===== config.mk =====
export PLATFORM = asap7
export DESIGN_NAME = history_manager_flat
export DESIGN_NICKNAME = d
export VERILOG_FILES = /design/src/rtl/history_manager_if.sv /design/src/rtl/history_manager.sv /design/src/flat_wrapper.sv
export SDC_FILE = /design/constraint.sdc
export NUM_CORES = 2
export LEC_CHECK = 0
export BUFFER_PORTS_ARGS = -buffer_cell BUFx2_ASAP7_75t_R
export CAP_MARGIN = 10
export CORE_ASPECT_RATIO = 1.25
export CORE_MARGIN = 1.2
export CORE_UTILIZATION = 35
export CORNER = TC
export DETAILED_ROUTE_END_ITERATION = 10
export SYNTH_ARGS = -nofsm -noshare
export SYNTH_HDL_FRONTEND = slang
export SYNTH_SLANG_ARGS = --single-unit
export TNS_END_PERCENT = 20

===== constraint.sdc =====
# times in ps, capacitances in fF
create_clock -name clk -period 750 [get_ports clk]
set_input_delay 75 -clock clk [delete_from_list [all_inputs] [get_ports clk]]
set_output_delay 75 -clock clk [all_outputs]
set_load 5 [all_outputs]

===== src/rtl/history_manager_if.sv =====
// history_manager_if: prediction, resolution and history bundle for the branch history manager
interface history_manager_if #(
    parameter int GLOBAL_HISTORY_WIDTH     = 128,
    parameter int PATH_HISTORY_NUM_ENTRIES = 4,
    parameter int PATH_HISTORY_HASH_WIDTH  = 16,
    parameter int PC_WIDTH                 = 64,
    parameter int CKPT_DEPTH               = 8
);
    localparam int TW = $clog2(CKPT_DEPTH);
    logic                                                               pred_valid;
    logic                                                               pred_ready;
    logic [PC_WIDTH-1:0]                                                pred_pc;
    logic                                                               pred_taken;
    logic [TW-1:0]                                                      pred_tag;
    logic                                                               resolve_valid;
    logic                                                               resolve_mispredict;
    logic                                                               resolve_taken;
    logic [GLOBAL_HISTORY_WIDTH-1:0]                                    ghr_out;
    logic [PATH_HISTORY_NUM_ENTRIES-1:0][PATH_HISTORY_HASH_WIDTH-1:0]   phr_out;
    logic                                                               recover_pulse;
    logic                                                               underflow_err;
    modport master (
        output pred_valid, pred_pc, pred_taken, resolve_valid, resolve_mispredict, resolve_taken,
        input  pred_ready, pred_tag, ghr_out, phr_out, recover_pulse, underflow_err
    );
    modport slave (
        input  pred_valid, pred_pc, pred_taken, resolve_valid, resolve_mispredict, resolve_taken,
        output pred_ready, pred_tag, ghr_out, phr_out, recover_pulse, underflow_err
    );
endinterface


===== src/rtl/history_manager.sv =====
// history_manager: speculative global/path history with per-branch checkpoints for mispredict recovery
module history_manager #(
    parameter int GLOBAL_HISTORY_WIDTH     = 128,
    parameter int PATH_HISTORY_NUM_ENTRIES = 4,
    parameter int PATH_HISTORY_HASH_WIDTH  = 16,
    parameter int PC_WIDTH                 = 64,
    parameter int CKPT_DEPTH               = 8
) (
    input logic               clk,
    input logic               rst,
    history_manager_if.slave  bus
);
    localparam int W  = GLOBAL_HISTORY_WIDTH;
    localparam int N  = PATH_HISTORY_NUM_ENTRIES;
    localparam int H  = PATH_HISTORY_HASH_WIDTH;
    localparam int TW = $clog2(CKPT_DEPTH);
    typedef logic [N-1:0][H-1:0] phr_t;
    logic [W-1:0]  ghr;
    phr_t          phr;
    logic [W-1:0]  ckpt_ghr [CKPT_DEPTH];
    phr_t          ckpt_phr [CKPT_DEPTH];
    logic [H-1:0]  ckpt_hash [CKPT_DEPTH];
    logic [TW-1:0] wr_ptr, rd_ptr;
    logic [TW:0]   count;
    logic          recover_pulse, underflow_err;
    logic [H-1:0]  pc_hash;
    logic          push, pop, mis, empty;
    logic          unused_pc;
    function automatic phr_t shift_in(phr_t p, logic [H-1:0] h);
        phr_t r;
        r[0] = h;
        for (int k = 1; k < N; k++) r[k] = p[k-1];
        return r;
    endfunction
    assign unused_pc         = ^{bus.pred_pc[1:0], bus.pred_pc[PC_WIDTH-1:2+2*H]};
    assign pc_hash           = bus.pred_pc[2 +: H] ^ bus.pred_pc[2+H +: H];
    assign empty             = count == '0;
    assign bus.pred_ready    = count != (TW+1)'(CKPT_DEPTH) && !(bus.resolve_valid && bus.resolve_mispredict);
    assign push              = bus.pred_valid && bus.pred_ready;
    assign pop               = bus.resolve_valid && !bus.resolve_mispredict && !empty;
    assign mis               = bus.resolve_valid && bus.resolve_mispredict && !empty;
    assign bus.pred_tag      = wr_ptr;
    assign bus.ghr_out       = ghr;
    assign bus.phr_out       = phr;
    assign bus.recover_pulse = recover_pulse;
    assign bus.underflow_err = underflow_err;
    // Checkpoints hold the history seen before each branch; contents are meaningless while empty.
    always_ff @(posedge clk) begin
        if (push) begin
            ckpt_ghr[wr_ptr]  <= ghr;
            ckpt_phr[wr_ptr]  <= phr;
            ckpt_hash[wr_ptr] <= pc_hash;
        end
    end
    always_ff @(posedge clk or posedge rst) begin
        if (rst) begin
            ghr           <= '0;
            phr           <= '0;
            wr_ptr        <= '0;
            rd_ptr        <= '0;
            count         <= '0;
            recover_pulse <= 1'b0;
            underflow_err <= 1'b0;
        end else begin
            recover_pulse <= mis;
            if (bus.resolve_valid && empty) underflow_err <= 1'b1;
            if (mis) begin
                // Replay the oldest branch with its real outcome and drop everything younger.
                ghr    <= {ckpt_ghr[rd_ptr][W-2:0], bus.resolve_taken};
                phr    <= shift_in(ckpt_phr[rd_ptr], ckpt_hash[rd_ptr]);
                rd_ptr <= rd_ptr + 1'b1;
                wr_ptr <= rd_ptr + 1'b1;
                count  <= '0;
            end else begin
                if (push) begin
                    ghr    <= {ghr[W-2:0], bus.pred_taken};
                    phr    <= shift_in(phr, pc_hash);
                    wr_ptr <= wr_ptr + 1'b1;
                end
                if (pop) rd_ptr <= rd_ptr + 1'b1;
                count <= count + push - pop;
            end
        end
    end
endmodule


===== src/flat_wrapper.sv =====
// flat-port wrapper written by rule: the top's interface ports become plain ports
module history_manager_flat 
#(
    parameter int GLOBAL_HISTORY_WIDTH     = 128,
    parameter int PATH_HISTORY_NUM_ENTRIES = 4,
    parameter int PATH_HISTORY_HASH_WIDTH  = 16,
    parameter int PC_WIDTH                 = 64,
    parameter int CKPT_DEPTH               = 8
)
  (clk, rst, bus_pred_valid, bus_pred_pc, bus_pred_taken, bus_resolve_valid, bus_resolve_mispredict, bus_resolve_taken, bus_pred_ready, bus_pred_tag, bus_ghr_out, bus_phr_out, bus_recover_pulse, bus_underflow_err);
  history_manager_if #(.GLOBAL_HISTORY_WIDTH(GLOBAL_HISTORY_WIDTH), .PATH_HISTORY_NUM_ENTRIES(PATH_HISTORY_NUM_ENTRIES), .PATH_HISTORY_HASH_WIDTH(PATH_HISTORY_HASH_WIDTH), .PC_WIDTH(PC_WIDTH), .CKPT_DEPTH(CKPT_DEPTH)) bus_i ();
  input logic clk;
  input logic rst;
  input wire logic [$bits(bus_i.pred_valid)-1:0] bus_pred_valid;
  input wire logic [$bits(bus_i.pred_pc)-1:0] bus_pred_pc;
  input wire logic [$bits(bus_i.pred_taken)-1:0] bus_pred_taken;
  input wire logic [$bits(bus_i.resolve_valid)-1:0] bus_resolve_valid;
  input wire logic [$bits(bus_i.resolve_mispredict)-1:0] bus_resolve_mispredict;
  input wire logic [$bits(bus_i.resolve_taken)-1:0] bus_resolve_taken;
  output wire logic [$bits(bus_i.pred_ready)-1:0] bus_pred_ready;
  output wire logic [$bits(bus_i.pred_tag)-1:0] bus_pred_tag;
  output wire logic [$bits(bus_i.ghr_out)-1:0] bus_ghr_out;
  output wire logic [$bits(bus_i.phr_out)-1:0] bus_phr_out;
  output wire logic [$bits(bus_i.recover_pulse)-1:0] bus_recover_pulse;
  output wire logic [$bits(bus_i.underflow_err)-1:0] bus_underflow_err;
  assign bus_i.pred_valid = bus_pred_valid;
  assign bus_i.pred_pc = bus_pred_pc;
  assign bus_i.pred_taken = bus_pred_taken;
  assign bus_i.resolve_valid = bus_resolve_valid;
  assign bus_i.resolve_mispredict = bus_resolve_mispredict;
  assign bus_i.resolve_taken = bus_resolve_taken;
  assign bus_pred_ready = bus_i.pred_ready;
  assign bus_pred_tag = bus_i.pred_tag;
  assign bus_ghr_out = bus_i.ghr_out;
  assign bus_phr_out = bus_i.phr_out;
  assign bus_recover_pulse = bus_i.recover_pulse;
  assign bus_underflow_err = bus_i.underflow_err;
  history_manager #(.GLOBAL_HISTORY_WIDTH(GLOBAL_HISTORY_WIDTH), .PATH_HISTORY_NUM_ENTRIES(PATH_HISTORY_NUM_ENTRIES), .PATH_HISTORY_HASH_WIDTH(PATH_HISTORY_HASH_WIDTH), .PC_WIDTH(PC_WIDTH), .CKPT_DEPTH(CKPT_DEPTH)) u_core (.clk(clk), .rst(rst), .bus(bus_i));
endmodule

# Word-level counts from Yosys, hierarchy flattened
# Memories as Yosys holds them, arrays and structs flattened.
# Index checks and enable logic that the tools add are counted.
[totals]
memories = 3
input_bits = 71
out_inout_bits = 198
reg_bits = 204
latch_bits = 0
mem_bits_rw = 1664
elab_cells = 43
mem_bits_ro = 0
[classes]
multipliers = 0
n_reduce_logical = 13
n_mux = 11
shifts = 0
eq_ne = 1
div = 0
n_bitwise = 1
n_lt_le_gt_ge = 0
add_sub_neg = 4
[mem_list]
columns = ["name", "words", "word_bits", "read_ports", "rd_clocked_by_memory_dff", "wr", "line_no", "rtl"]
rows = [
  ["u_core.ckpt_ghr", 8, 128, 1, 0, 1, "history_manager.sv:20", "logic [W-1:0] ckpt_ghr [CKPT_DEPTH];"],
  ["u_core.ckpt_phr", 8, 64, 1, 0, 1, "history_manager.sv:21", "phr_t ckpt_phr [CKPT_DEPTH];"],
  ["u_core.ckpt_hash", 8, 16, 1, 0, 1, "history_manager.sv:22", "logic [H-1:0] ckpt_hash [CKPT_DEPTH];"],
]
[op_table]
columns = ["operator", "n"]
rows = [
  ["$mux W128", 2],
  ["$mux W64", 2],
  ["$xor A16 B16 Y16", 1],
  ["$mux W3", 4],
  ["$logic_and A1 B1 Y1", 7],
  ["$add A3 B1 Y3 const B", 2],
  ["$add A4 B1 Y4", 1],
  ["$logic_not A4 Y1", 1],
  ["$mux W4", 1],
  ["$ne A4 B4 Y1 const B", 1],
  ["$reduce_bool A2 Y1", 2],
  ["$sub A4 B1 Y4", 1],
  ["$logic_not A1 Y1", 3],
  ["$mux W1", 2],
]

# Longest topological paths before layout
[depth]
depth_word = 7
depth_mapped = 9
ltp_nobuf = 9

# Worst setup path after synthesis
# OpenSTA, ideal clock, no wires.
[synth_timing]
path_kind = "reg-to-reg"
startpoint = "register u_core.count[2]"
endpoint = "register u_core.count[2]"
arrival_time_ps = 323.8
n_path_buf = 0
setup_slack_ps = 407.4
setup_ps = 18.8
required_time_ps = 731.2
synth_period_minus_slack_ps = 342.6
stages_incl_launch_ff = 10
path_cell_list = "DFFASRHQNx1 > AND2x2 > AO32x1 > INVx2 > NAND2x1 > OR2x2 > FAx1 > XNOR2x2 > XNOR2x2 > AND2x2"
[synth_between]
elab_chain_len = 6
elab_cells_between_ends = 10
classes_between = "add/sub (2); eq/ne (1); mux (1); reduce/logical (6)"
[synth_rtl]
columns = ["item", "line_no", "rtl"]
rows = [
  ["start: declaration", "history_manager.sv:24", "logic [TW:0] count;"],
  ["start signal: assignment", "history_manager.sv:81", "count <= count + push - pop;"],
  ["$ne A4 B4 Y1", "history_manager.sv:38", "assign bus.pred_ready = count != (TW+1)'(CKPT_DEPTH) && !(bus.resolve_valid && bus.resolve_mispredict);"],
  ["$logic_and A1 B1 Y1", "history_manager.sv:38", ""],
  ["$logic_and A1 B1 Y1", "history_manager.sv:39", "assign push = bus.pred_valid && bus.pred_ready;"],
  ["$add A4 B1 Y4", "history_manager.sv:81", ""],
  ["$sub A4 B1 Y4", "history_manager.sv:81", ""],
  ["$mux W4 *", "history_manager.sv:67", "if (mis) begin"],
]
# Every way passes the cells marked *; elsewhere a longest branch is shown, timed or not.
# A chain may end at the register's enable or synchronous reset.

# Worst setup path after layout
[layout_timing]
startpoint = "register u_core.count[2]"
endpoint = "memory u_core.ckpt_ghr[3][89] (netlist bit)"
[layout_between]
elab_chain_len = 5
[layout_rtl]
columns = ["item", "line_no", "rtl"]
rows = [
  ["$ne A4 B4 Y1", "history_manager.sv:38", ""],
  ["$logic_and A1 B1 Y1", "history_manager.sv:38", ""],
  ["$logic_and A1 B1 Y1", "history_manager.sv:39", ""],
  ["$mux W1", "history_manager.sv:49", "if (push) begin"],
  ["$mux W1 (implied by the code)", "history_manager.sv:50", "ckpt_ghr[wr_ptr] <= ghr;"],
  ["end: declaration", "history_manager.sv:20", ""],
]
# Every way passes these cells.

==> out/summary.md <==
After synthesis, the cell types taking the most area are DFFHQNx1 (39%), NAND2x1 (17%), OA21x2 (14%), OA211x2 (9.3%), DFFASRHQNx1 (6.7%). In the finished design, the share of the clock period the worst path needs comes to 83.0%. Across every metal layer, demand over resource in global routing totals 8.76%. The flow ran to the end, and the final reports show no timing, DRC or antenna violations. After clock tree synthesis, the clock-pin slew on the worst setup and hold paths is 17 ps. The total overflow left after global routing is 0. In this run the cell area measured after placement is 1150 um2. Grouping stages by cell kind, the critical path spends the most delay in buffers and inverters. The floorplan step set the die width to 53.6 um. Kind of start point of the critical path: a register.

Summing every instance area after synthesis gives 1150 um2. The critical path start-end classification is reg2reg. The number of antenna diodes in the final layout is 0. The analysis attributes to cell leakage a power of 1000 nW. Synthesis produced a netlist whose cell count is 8641.

In this run the clock root is driven by a BUFx16f. The initialized floorplan defines 236 standard-cell rows. In this run, CTS created clock tree buffers numbering 92. The final-report max-slew violation count was 0.

The quantity of I/O buffers inserted on ports is 236, and the achievable clock frequency is 1.61 GHz. For this run, design rule violations remaining after detail routing come to 0. The power per unit of standard cell area was 12400 nW/um2. The via count was 75928; the number of H-tree levels was 3.

The yosys synthesis warning count is 1. The run gives 1200 um2 as the final non-filler cell area. Headroom to the max-slew limit came out at 3.70%.

The number of clock sinks seen by CTS was 1732. For the worst setup path, the data arrival time is 716 ps. The average footprint of a synthesized cell came out at 0.133 um2. The path class of the tightest hold or removal check is in2reg.

The worst-case IR drop observed on VDD is 4.59 mV. Total power for the finished layout comes to 0.0149 W. The tools report the starting utilization of the core area as 35.2%. The core area came out at 3260 um2. In this run the count of I/O pins placed on the die edge is 269. The tools report the maximum number of pins on one net before global-route repair as 158. The worst setup path is captured at a register. The run gives 8718 as the net count of the finished layout. In this run, placement finished with an instance count of 9232. Routability-driven placement finished with a final weighted congestion of 0.541. Synthesis inferred 1732 register bits. Of the cells placed in the final design, the portion with a size suffix greater than 1 is 35.8%. The sum of net half-perimeters after detailed placement is 14.6 mm, and the transition time at the pin with the least slew margin is 308 ps. Leaving out fill and tap cells, the most frequent cells in the layout are NAND2x1 (2241), OA21x2 (1531), DFFHQNx1 (1528), INVx1 (950), OA211x2 (910). Of all cell types, the one taking the most synthesized area is DFFHQNx1. The netlist uses 31 different library cells. Counting I/O delays and the setup requirement, the final critical path takes 622 ps.

The logs give 1532 for the DRC marker count from the first detailed-route iteration and 3560 um2 for the die area. The count of nets left with antenna violations once routing finished came out at 0. The critical path contains buffers and inverters numbering 4 combined. Setup total negative slack on the finished layout was measured at 0 ps. The average vias per placed instance is 8.05.

Traced cell by cell, the critical path runs through AND2x2 > AO32x2 > BUFx6f > OR4x1 > BUFx10 > BUFx24 > BUFx24 > NAND2x1 > OA21x2. The clock arrives with 14.9 ps of skew. After detailed routing, the average wire length per cell comes to 2.85 um. The most common cell after layout, fill and taps aside is NAND2x1. The critical path data required time was 844 ps; the number of buffers inserted to repair setup after CTS was 0. The delay of the slowest cell on the worst path is 80 ps.

For this design, the slowest cell found on the critical path is DFFASRHQNx1. For the via count of the first global-routing pass, the log shows 67363. Once layout is complete, the cells apart from fillers number 9434. The first global-routing pass estimated 39.8 mm of wire. In this run the worst path has a maximum fanout of 75. The number of hold violations in the final report was 0; the reg2reg setup slack was 128 ps. The number of optimization iterations in the first detailed-route pass came out at 6.

The overall die height was 66.4 um; the clock insertion delay at the later pin of the skew report was 113 ps. The number of max-cap violations is 0, and the layout overhead on the synthesized area is 5.01%. The final layout contains routed wiring with a total length of 26.9 mm. Dominant cell type by count on the critical path: BUFx24. Setup violations remaining at the end of the flow were counted as 0.

The clock passes through at most 3 buffers. Sequential elements use 45.6% of the synthesized area. Setup repair after global routing left no endpoint under its margin. At the placement stage, the worst setup path has a slack of 189 ps. TritonCTS built the clock tree. Summed over its instances, the top area cell type makes up 38.9% of the synthesized netlist area.

Across all setup checks in the final design, the least slack found is 128 ps.
-- worst register-to-register path: stages, from the launching register on --
cell and delay (ps):
DFFASRHQNx1 80, AND2x2 32, AO32x2 73, BUFx6f 67, OR4x1 77, BUFx10 37
BUFx24 26, BUFx24 101, NAND2x1 85, OA21x2 27
-- layer usage --
metal / wire length, um / vias up / global-route usage [%]
M1: - / 28406 / -
M2: 10800 / 43373 / 20.8
M3: 13200 / 3814 / 18.3
M4: 2450 / 335 / 2.17
M5: 494 / 0 / 1.17
M6: 0 / 0 / 0
M7: 0 / - / 0
-- final timing paths --
check	start	endpoint	cells after the start
min	bus_pred_taken	u_core.bus.ghr_out[0]	3
max in group asynchronous	rst	u_core.bus.phr_out[50]	5
max	u_core.count[2]	u_core.ckpt_ghr[3][89]	9
min in group asynchronous	rst	u_core.bus.ghr_out[47]	5
min reg2reg	u_core.bus.ghr_out[80]	u_core.ckpt_ghr[2][80]	2
max reg2reg	u_core.count[2]	u_core.ckpt_ghr[3][89]	9
-- sequential cells by signal, indices dropped and copies added (netlist names) --
signal                    count
u_core.bus.ghr_out          128
u_core.bus.phr_out           64
u_core.bus.pred_tag           3
u_core.bus.recover_pulse      1
u_core.bus.underflow_err      1
u_core.ckpt_ghr            1016
u_core.ckpt_hash            128
u_core.ckpt_phr             384
u_core.count                  4
u_core.rd_ptr                 3
-- through the flow --
| stage | hold WS [ps] | util, % |
|---|---|---|
| after CTS | 0.383 | 36.9 |
| final | 27.1 | 37.0 |
| after global routing | 16.0 | 37.0 |
| after detailed placement | 64.1 | 35.2 |
| after floorplan | 62.9 | - |
| after global placement | 64.2 | 35.2 |
-- area by class of cell --
type                            instances  area (um2)
Tie cell                              204        8.92
Timing Repair Buffer                  388        36.5
Inverter                              955        42.0
Tap cell                              710        20.7
Clock buffer                          152        51.3
Multi-Input combinational cell       5273         519
Clock inverter                         20        2.65
Sequential cell                      1732         523
Fill cell                           14832        2050
-- cell families after synthesis --
| family | share of synthesized area, % |
|---|---|
| compound gates | 23.7 |
| xor+xnor | 0.350 |
| fa+ha+maj | 0.0178 |
| buf+inv | 9.12 |
| flops | 45.6 |
| other cells | 0.00381 |
| simple gates | 21.3 |
-- power breakdown --
| group | internal (W) | switching [W] | total (W) |
|---|---|---|---|
| logic | 0.00312 | 0.00314 | 0.00625 |
| registers | 0.00518 | 0.000947 | 0.00613 |
| clock network | 0.00153 | 0.00100 | 0.00253 |
| total | 0.00983 | 0.00509 | 0.0149 |
-- cells in the mapped netlist (all sizes together) --
master and number:
OAI21 2, AND5 2, OR2 44, AND2 38, OA22 9, XOR2 17, NAND2 2241, AOI21 10
DFFASRHQN 204, BUF 680, AO32 12, DFFHQN 1528, OR4 15, OA33 1, AND3 13, TIEHI 1
OA211 910, FA 1, AO21 52, OA21 1531, AND4 10, XNOR2 8, OR5 172, OR3 181
INV 955, NOR2 4
-- timing repair --
item | 4_1_cts | 5_1_grt
endpoints found under the setup margin | 0 | 0
hold buffers | 27 | 0
resized for setup | 0 | 0
hold endpoints to repair | 69 | 0
(Power assumes the default switching activity.)
